$ cat config.mk
export PLATFORM = ihp-sg13g2
export DESIGN_NAME = alu_seq_ctrl
export DESIGN_NICKNAME = d
export VERILOG_FILES = /design/src/rtl/alu_seq_pkg.sv /design/src/rtl/alu_seq_regfile.sv /design/src/rtl/alu_seq_ctrl.sv
export SDC_FILE = /design/constraint.sdc
export NUM_CORES = 1
export LEC_CHECK = 0
export ABC_AREA = 1
export BUFFER_PORTS_ARGS = -buffer_cell sg13g2_buf_2
export CORE_MARGIN = 17
export CORE_UTILIZATION = 60
export CTS_CLUSTER_SIZE = 7
export DETAILED_ROUTE_END_ITERATION = 8
export PLACE_DENSITY = 0.86
export SYNTH_ARGS = -nofsm -noshare
export SYNTH_HDL_FRONTEND = slang
export SYNTH_SLANG_ARGS = --single-unit
$ cat constraint.sdc
create_clock -name clk -period 2.2 [get_ports clk]
set_input_delay 0.44 -clock clk [delete_from_list [all_inputs] [get_ports clk]]
set_output_delay 0.44 -clock clk [all_outputs]
set_load 0.03 [all_outputs]
$ cat src/rtl/alu_seq_pkg.sv
// alu_seq_pkg
// Shared definitions for the alu_seq_ctrl instruction sequencer.
// Contents:
//   state_t             sequencer FSM states
//   OP_*                opcodes the sequencer treats specially
//   *_MSB / *_LSB       bit positions of the 16-bit instruction fields
//   updates_carry()     opcodes whose ALU carry becomes the architectural carry
//   is_div_op()         opcodes that divide by reg[rb]
package alu_seq_pkg;

  typedef enum logic [2:0] {
    S_IDLE,
    S_FETCH,
    S_DECODE,
    S_EXEC,
    S_WB,
    S_DONE
  } state_t;

  localparam logic [3:0] OP_HALT = 4'b0000;
  localparam logic [3:0] OP_ADD  = 4'b0001;
  localparam logic [3:0] OP_SUB  = 4'b0010;
  localparam logic [3:0] OP_DIV  = 4'b0011;
  localparam logic [3:0] OP_MOD  = 4'b0100;

  // Instruction layout: [15:12] opcode, [11:10] rd, [9:8] ra, [7:6] rb,
  // [5:0] reserved.
  localparam int OPC_MSB = 15;
  localparam int OPC_LSB = 12;
  localparam int RD_MSB  = 11;
  localparam int RD_LSB  = 10;
  localparam int RA_MSB  = 9;
  localparam int RA_LSB  = 8;
  localparam int RB_MSB  = 7;
  localparam int RB_LSB  = 6;

  function automatic logic updates_carry(input logic [3:0] op);
    return (op == OP_ADD) || (op == OP_SUB);
  endfunction

  function automatic logic is_div_op(input logic [3:0] op);
    return (op == OP_DIV) || (op == OP_MOD);
  endfunction

endpackage

$ cat src/rtl/alu_seq_regfile.sv
// alu_seq_regfile
// 4x8 register file: one synchronous write port, three combinational reads.
// Ports:
//   clk, rst_n            clock, asynchronous active-low reset (clears all)
//   we, waddr, wdata      write port
//   ra_addr / ra_data     operand A read
//   rb_addr / rb_data     operand B read
//   dbg_addr / dbg_data   debug read
module alu_seq_regfile (
  input  logic       clk,
  input  logic       rst_n,
  input  logic       we,
  input  logic [1:0] waddr,
  input  logic [7:0] wdata,
  input  logic [1:0] ra_addr,
  input  logic [1:0] rb_addr,
  input  logic [1:0] dbg_addr,
  output logic [7:0] ra_data,
  output logic [7:0] rb_data,
  output logic [7:0] dbg_data
);

  logic [7:0] regs [4];

  always_ff @(posedge clk or negedge rst_n) begin
    if (!rst_n) begin
      for (int i = 0; i < 4; i++) regs[i] <= '0;
    end else if (we) begin
      regs[waddr] <= wdata;
    end
  end

  assign ra_data  = regs[ra_addr];
  assign rb_data  = regs[rb_addr];
  assign dbg_data = regs[dbg_addr];

endmodule

$ cat src/rtl/alu_seq_ctrl.sv
// alu_seq_ctrl
// Instruction sequencer for the 8-bit alu. Fetches 16-bit instructions from
// a synchronous instruction memory, reads operands from a 4x8 register file,
// pulses alu_enable once per instruction and writes result and flags back.
// Optional feature macro: ALU_SEQ_DIV_GUARD_EN (divide/modulo-by-zero guard;
// when undefined err is tied to 0).
// Ports:
//   clk, rst_n                  clock, asynchronous active-low reset
//   start                       run program from address 0 (IDLE only)
//   imem_addr / imem_data       instruction memory (data one cycle after addr)
//   host_we/waddr/wdata         host register write (IDLE only, start wins)
//   dbg_raddr / dbg_rdata       combinational debug register read
//   alu_a, alu_b, alu_opcode    ALU operands and opcode
//   alu_enable                  one-cycle ALU strobe (EXEC)
//   alu_op, alu_carry, alu_zero ALU result and flags (sampled in WB)
//   busy, done, err             status: not IDLE, end pulse, sticky error
//   flag_c, flag_z, pc          architectural flags and program counter
module alu_seq_ctrl
  import alu_seq_pkg::*;
#(
  parameter int PC_W = 8
) (
  input  logic            clk,
  input  logic            rst_n,
  input  logic            start,
  output logic [PC_W-1:0] imem_addr,
  input  logic [15:0]     imem_data,
  input  logic            host_we,
  input  logic [1:0]      host_waddr,
  input  logic [7:0]      host_wdata,
  input  logic [1:0]      dbg_raddr,
  output logic [7:0]      dbg_rdata,
  output logic [7:0]      alu_a,
  output logic [7:0]      alu_b,
  output logic [3:0]      alu_opcode,
  output logic            alu_enable,
  input  logic [7:0]      alu_op,
  input  logic            alu_carry,
  input  logic            alu_zero,
  output logic            busy,
  output logic            done,
  output logic            err,
  output logic            flag_c,
  output logic            flag_z,
  output logic [PC_W-1:0] pc
);

  localparam logic [PC_W-1:0] PC_LAST = '1;

  state_t      state, state_next;
  logic [15:0] instr_q;
  logic [3:0]  dec_op;
  logic [7:0]  ra_data, rb_data;
  logic        rf_we;
  logic [1:0]  rf_waddr;
  logic [7:0]  rf_wdata;
  logic        div_zero;
  logic        pc_at_end;
  logic        unused_instr;

  // The memory registers the address at the end of FETCH, so imem_data is
  // decoded straight off the bus in DECODE.
  assign dec_op       = imem_data[OPC_MSB:OPC_LSB];
  assign pc_at_end    = (pc == PC_LAST);
  assign imem_addr    = pc;
  assign busy         = (state != S_IDLE);
  assign done         = (state == S_DONE);
  assign unused_instr = ^instr_q[RA_MSB:0];

`ifdef ALU_SEQ_DIV_GUARD_EN
  assign div_zero = is_div_op(dec_op) && (rb_data == 8'd0);
`else
  assign div_zero = 1'b0;
`endif

  alu_seq_regfile u_regfile (
    .clk      (clk),
    .rst_n    (rst_n),
    .we       (rf_we),
    .waddr    (rf_waddr),
    .wdata    (rf_wdata),
    .ra_addr  (imem_data[RA_MSB:RA_LSB]),
    .rb_addr  (imem_data[RB_MSB:RB_LSB]),
    .dbg_addr (dbg_raddr),
    .ra_data  (ra_data),
    .rb_data  (rb_data),
    .dbg_data (dbg_rdata)
  );

  // Single write port: writeback in WB, host writes only while idle and only
  // when start is not asserted in the same cycle.
  always_comb begin
    rf_we    = 1'b0;
    rf_waddr = instr_q[RD_MSB:RD_LSB];
    rf_wdata = alu_op;
    if (state == S_WB) begin
      rf_we = 1'b1;
    end else if ((state == S_IDLE) && host_we && !start) begin
      rf_we    = 1'b1;
      rf_waddr = host_waddr;
      rf_wdata = host_wdata;
    end
  end

  always_ff @(posedge clk or negedge rst_n) begin
    if (!rst_n) state <= S_IDLE;
    else        state <= state_next;
  end

  // A guarded divide skips EXEC/WB and advances pc straight from DECODE.
  always_comb begin
    state_next = state;
    case (state)
      S_IDLE:   if (start) state_next = S_FETCH;
      S_FETCH:  state_next = S_DECODE;
      S_DECODE: begin
        if (dec_op == OP_HALT) state_next = S_DONE;
        else if (div_zero)     state_next = pc_at_end ? S_DONE : S_FETCH;
        else                   state_next = S_EXEC;
      end
      S_EXEC:   state_next = S_WB;
      S_WB:     state_next = pc_at_end ? S_DONE : S_FETCH;
      S_DONE:   state_next = S_IDLE;
      default:  state_next = S_IDLE;
    endcase
  end

  // alu_enable is registered from the next state so it is high exactly in
  // EXEC, and the async reset drops it immediately.
  always_ff @(posedge clk or negedge rst_n) begin
    if (!rst_n) begin
      pc         <= '0;
      instr_q    <= '0;
      alu_a      <= '0;
      alu_b      <= '0;
      alu_opcode <= '0;
      alu_enable <= 1'b0;
      flag_c     <= 1'b0;
      flag_z     <= 1'b0;
    end else begin
      alu_enable <= (state_next == S_EXEC);
      case (state)
        S_IDLE: begin
          if (start) begin
            pc     <= '0;
            flag_c <= 1'b0;
            flag_z <= 1'b0;
          end
        end
        S_DECODE: begin
          instr_q <= imem_data;
          if ((dec_op != OP_HALT) && !div_zero) begin
            alu_a      <= ra_data;
            alu_b      <= rb_data;
            alu_opcode <= dec_op;
          end else if (div_zero && !pc_at_end) begin
            pc <= pc + 1'b1;
          end
        end
        S_WB: begin
          flag_z <= alu_zero;
          if (updates_carry(instr_q[OPC_MSB:OPC_LSB])) flag_c <= alu_carry;
          if (!pc_at_end) pc <= pc + 1'b1;
        end
        default: ;
      endcase
    end
  end

`ifdef ALU_SEQ_DIV_GUARD_EN
  // Sticky until the next accepted start.
  always_ff @(posedge clk or negedge rst_n) begin
    if (!rst_n)                               err <= 1'b0;
    else if ((state == S_IDLE) && start)      err <= 1'b0;
    else if ((state == S_DECODE) && div_zero) err <= 1'b1;
  end
`else
  assign err = 1'b0;
`endif

endmodule

==> results of run 1 <==
==> kinds of logic (layout without fill, tap and decap cells) <==
kind of cell	Yosys count	in the layout	synth area share, %
simple gates	218	218	23.5
compound gates	115	115	14.3
buf+inv	83	205	9.86
flops	72	72	47.8
mux	18	18	4.42
other cells	1	1	0.0983
==> synth_stat cells (all sizes together) <==
cell,n
buf,36
nor2,30
nor2b,4
nor4,1
nand4,2
o21ai,72
nand2,129
mux2,18
dfrbpq,72
and3,1
tielo,1
nand3,38
nor3,11
inv,47
nand2b,2
a22oi,8
a21oi,35
==> state kept, by name, indices dropped and copies added (netlist names) <==
name and cells:
alu_a 8, alu_b 8, alu_enable 1, alu_opcode 4
flag_c 1, flag_z 1, imem_addr 8, instr_q 6
state 3, u_regfile.regs 32
==> through the flow <==
stage / setup WS, ps / instance area (um^2) / util, % / hold WS [ps]
global placement: 484 / 8030 / 68.8 / 279
finish: 543 / 8470 / 72.5 / 284
CTS: 558 / 8470 / 72.5 / 271
global route: 424 / 8470 / 72.5 / 262
detailed placement: 392 / 8030 / 68.8 / 293
floorplan: 639 / 7380 / - / 276
==> layer usage <==
metal / track usage [%] / up-vias
Metal3: 14.4 / 139
Metal1: - / 1959
Metal5: 0 / -
Metal2: 23.9 / 1624
Metal4: 0 / 0
==> worst max-delay path by stage <==
| stage | start | end | slack [ps] | depth (start not counted) |
|---|---|---|---|---|
| 3_5_place_dp | start | u_regfile.regs[0] | 390 | 9 |
| 6_report | dbg_raddr[0] | dbg_rdata[0] | 540 | 6 |
| 5_1_grt | state[0] | u_regfile.regs[19] | 420 | 8 |
| 2_1_floorplan | dbg_raddr[0] | dbg_rdata[3] | 640 | 5 |
| 4_1_cts | dbg_raddr[0] | dbg_rdata[6] | 560 | 6 |
| 3_3_place_gp | start | u_regfile.regs[16] | 480 | 9 |
==> layout by cell type (no fill, tap or decap) <==
cell and count:
nor2b_1 2, nand2_2 6, nand3_1 38, nand2_1 123, nor2_1 30, mux2_1 18
nor4_1 1, nand2b_1 2, a21oi_1 35, dfrbpq_1 72, nor2b_2 2, nand4_1 2
buf_8 16, inv_4 1, a22oi_1 8, o21ai_1 72, nor3_1 10, nor3_2 1
tielo 1, buf_1 48, inv_1 54, buf_2 85, buf_4 1, and3_1 1
==> cell type report <==
cell class	count	area, um^2	share of cell area, %
clock inverters	8	43.5	0.514
repair buffers	133	1120	13.2
clock buffers	17	392	4.63
tie cells	1	7.26	0.0857
inverters	47	261	3.08
flip-flops and latches	72	3530	41.6
multi-input cells	351	3120	36.8
==> worst max-delay path: stages <==
cell and delay [ps]:
buf_2 70, buf_1 140, buf_1 200, a21oi_1 110
a22oi_1 110, buf_2 150
==> power breakdown <==
group,switching (W),internal [W]
registers,0.000300,0.00255
logic,0.000961,0.000608
clock network,0.000351,0.000558
==> metrics, run 1 <==
RSZ-0062 raised after global routing=no; Mapped Area=7380 um^2; RR Startpoint=state[0]; post-route ant nets=0; Hold Path Class=in2reg; CTS buffer count=17; all-layer global routing usage=9.30%; total chip power=0.00532 W; flop-to-flop setup slack=580 ps; via count=3722; Final setup viols=0; worst hold stages=3; post-cts hold buffer count=0; Gates resized, CTS repair=0; die width=145 um; fmax=603 MHz; Mapped Cells=507; clock skew=6.77 ps; Iteration-0 DRC Markers=184; Final #Nets=665; max-fanout violation count=1; Fin. Hold Viols=0; leading area contributor after synthesis=dfrbpq_1; Cell Pwr Density=629 nW/um^2; # diodes=0; Post-Syn Area per Cell=14.6 um^2; grt ovf=0; Worst VDD drop=9.86 mV; HP Start=alu_carry; Max Cap Viol=0; Port Buffers=84; fillers=534; max_slew headroom=85.4%; CTS Buffer Depth=2; Seq/Total Area, Yosys=47.8%; final wirelength=13900 um; Worst Max-Slew Pin Slew=366 ps; failing checks=fanout limit; initial antenna violation count=0; Required @ worst endpoint=1760 ps; top cell type's share of synthesized area=47.8%; vias in the first global route=3745; Ys Warns=1; Die Area=21000 um^2; synth top area cells=dfrbpq_1 (48%), nand2_1 (12%), o21ai_1 (8.8%); number of top-level pins=92; CTS tree=done; drt drc=0; Die H=145 um; min cycle time layout=1660 ps; WL Metal2=7220 um; first-pass GRT wire length=22800 um; post-DP HPWL=11000 um; H-tree depth=4; Worst Path Arrival=1220 ps; TritonRoute pass-1 iters=4; routed wl Metal4=518 um; Core Area=11700 um^2; DR WL/cell=22.1 um; largest net degree at the start of global routing=17; Via density=5.92; Hold EP=flag_c; status=complete, but fails checks; Worst Setup End Kind=output port; fin cells=629; Syn Nets=549; Leak=255 nW; highest metal used=Metal4; initial core utilization=63.2%; routed wl Metal3=6150 um; Critical Path Fanout Max=8; postcts setup bufs=0; kind of critical path=in2out; placed cell count=604; FP Rows=28; crit start category=primary input; Yosys cell types=24; Final Cycle Share=75.3%; clock sinks=72; Root Driver=buf_4; placer congestion estimate=0.506; clock transition at the registers of the reported paths=30 ps; Max Slew Vio Count=0; R2R Path End=u_regfile.regs[19]; share of cells above drive strength 1=17.8%; register bit count reported by yosys=72; Fin Setup TNS=0 ps; R2R cell count=8; TAP cells=0; synth-to-layout area growth=14.7%; Worst-Skew Late Latency=330 ps
(Power assumes the default switching activity.)
==> run 2: changes to the inputs <==
CORE_UTILIZATION = 50   (was 60)
PLACE_DENSITY = 0.76   (was 0.86)
clock period = 1.4 ns   (was 2.2 ns; I/O delays follow)
==> run 2 against run 1 <==
Largest cell class unchanged. Utilization is 11 points lower. Via count increased by 1.1%. The run still ends with fanout limit unresolved. Non-clock buffer count grew 13. Routed wire length grew 5.6%. Die area increased by 15%.
==> metrics, run 2 (same netlist as run 1, synthesis figures left out) <==
final wirelength=14700 um; placed cell count=609; Worst VDD drop=13.1 mV; initial core utilization=52.1%; clock skew=5.29 ps; Worst Path Arrival=1540 ps; crit start category=register; DR WL/cell=22.8 um; CTS Buffer Depth=2; Final #Nets=678; Hold Path Class=in2reg; worst hold stages=3; Final Cycle Share=94.6%; first-pass GRT wire length=23500 um; Root Driver=buf_4; RR Startpoint=state[0]; Via density=5.86; post-route ant nets=0; initial antenna violation count=0; commonest non-fill, non-tap cells in the layout=nand2_1 (123), buf_2 (99), o21ai_1 (72), dfrbpq_1 (71), inv_1 (54); synth-to-layout area growth=17.3%; CP max stage cell=dfrbpq_2; clock transition at the registers of the reported paths=40 ps; Leak=396 nW; die width=156 um; failing checks=fanout limit; register with the most flip-flops=u_regfile.regs; Max Slew Vio Count=0; Required @ worst endpoint=1620 ps; Fin Setup TNS=0 ps; max_slew headroom=85.4%; largest net degree at the start of global routing=17; Cell Pwr Density=986 nW/um^2; max reg flops=32; Worst-Skew Late Latency=330 ps; Port Buffers=84; fillers=753; TAP cells=0; CP Launch Point=state[0]; fin cells=642; hold slack final=124 ps; FP Rows=31; clock sinks=72; Worst Max-Slew Pin Slew=365 ps; all-layer global routing usage=8.49%; R2R cell count=8; fmax=755 MHz; routed wl Metal4=577 um; number of top-level pins=92; max-fanout violation count=1; vias in the first global route=3819; TritonRoute pass-1 iters=4; cell mode on critical path=nand3_1; Core Area=14200 um^2; Largest stage delay, worst path=220 ps; min cycle time layout=1320 ps; CTS tree=done; post-DP HPWL=11600 um; CTS buffer count=17; share of cells above drive strength 1=20.7%; routed wl Metal3=6710 um; WL Metal2=7380 um; Max Cap Viol=0; Die H=156 um; Critical Path Fanout Max=8; total chip power=0.00853 W; via count=3762; H-tree depth=4; HP Start=alu_zero; drt drc=0; Final setup viols=0; Worst Setup End Kind=register; # diodes=0; grt ovf=0; placer congestion estimate=0.499; status=complete, but fails checks; Die Area=24200 um^2; Iteration-0 DRC Markers=241; crit path cell chain=nor3_2, nand3_1, buf_4, buf_2, buf_1, o21ai_1, nand3_1, nand2_1; kind of critical path=reg2reg; most common cell after layout, fill and taps aside=nand2_1; Fin. Hold Viols=0
==> run 2: cell types whose count changed in the layout (fill, tap and decap cells not counted), sizes merged <==
cell,delta
buf,+13
==> run 2: metal layers <==
metal / track usage [%] / part of all wire [%] / up-vias
Metal5: 0 / 0 / -
Metal2: 20.9 / 50 / 1665
Metal1: - / - / 1984
Metal4: 0.113 / 3.9 / 0
Metal3: 13.7 / 46 / 113
==> run 2: report_power, final <==
| part | switching [W] | total [W] | internal [W] |
|---|---|---|---|
| Combinational | 0.00154 | 0.00261 | 0.00106 |
| Clock | 0.000568 | 0.00145 | 0.000877 |
| Sequential | 0.000477 | 0.00448 | 0.00400 |
==> run 2: area by class of cell <==
cell class / count / area (um^2) / area share [%]
sequential: 72 / 3530 / 40.8
multi-input combinational: 351 / 3120 / 36.1
timing repair buffer: 146 / 1300 / 15.0
clock buffer: 17 / 392 / 4.53
inverter: 47 / 261 / 3.02
clock inverter: 8 / 43.5 / 0.503
tie: 1 / 7.26 / 0.0838
==> run 2: stage by stage <==
| stage | worst slack [ps] | util, % | cell area [um^2] |
|---|---|---|---|
| after global routing | -45.7 | 61.1 | 8660 |
| final | 75.7 | 61.1 | 8660 |
| after detailed placement | -43.4 | 57.5 | 8150 |
| after CTS | 12.0 | 60.6 | 8590 |
| after floorplan | 122 | - | 7380 |
| after global placement | 26.2 | 57.5 | 8150 |
==> run 2: final timing paths <==
kind	end	slack, ps
max in group asynchronous	u_regfile.regs[26]	800
min in group asynchronous	imem_addr[4]	210
setup reg to reg	u_regfile.regs[28]	80
setup / recovery	u_regfile.regs[28]	80
hold / removal	flag_z	120
hold reg to reg	flag_z	300
==> run 2: what timing repair did <==
item | CTS | global route
hold buffers | 0 | 0
gates resized for setup | 0 | 4
setup buffers | 1 | 7
pin swaps | 1 | 4
setup endpoints to repair | 1 | 34
==> run 2: critical path: cells and delay by family, from the launching register on <==
kind                   cells  cell delay, ps
AO/OA/AOI/OAI              1             220
flip-flops                 1             220
AND/OR/NAND/NOR            4             440
buffers and inverters      3             330
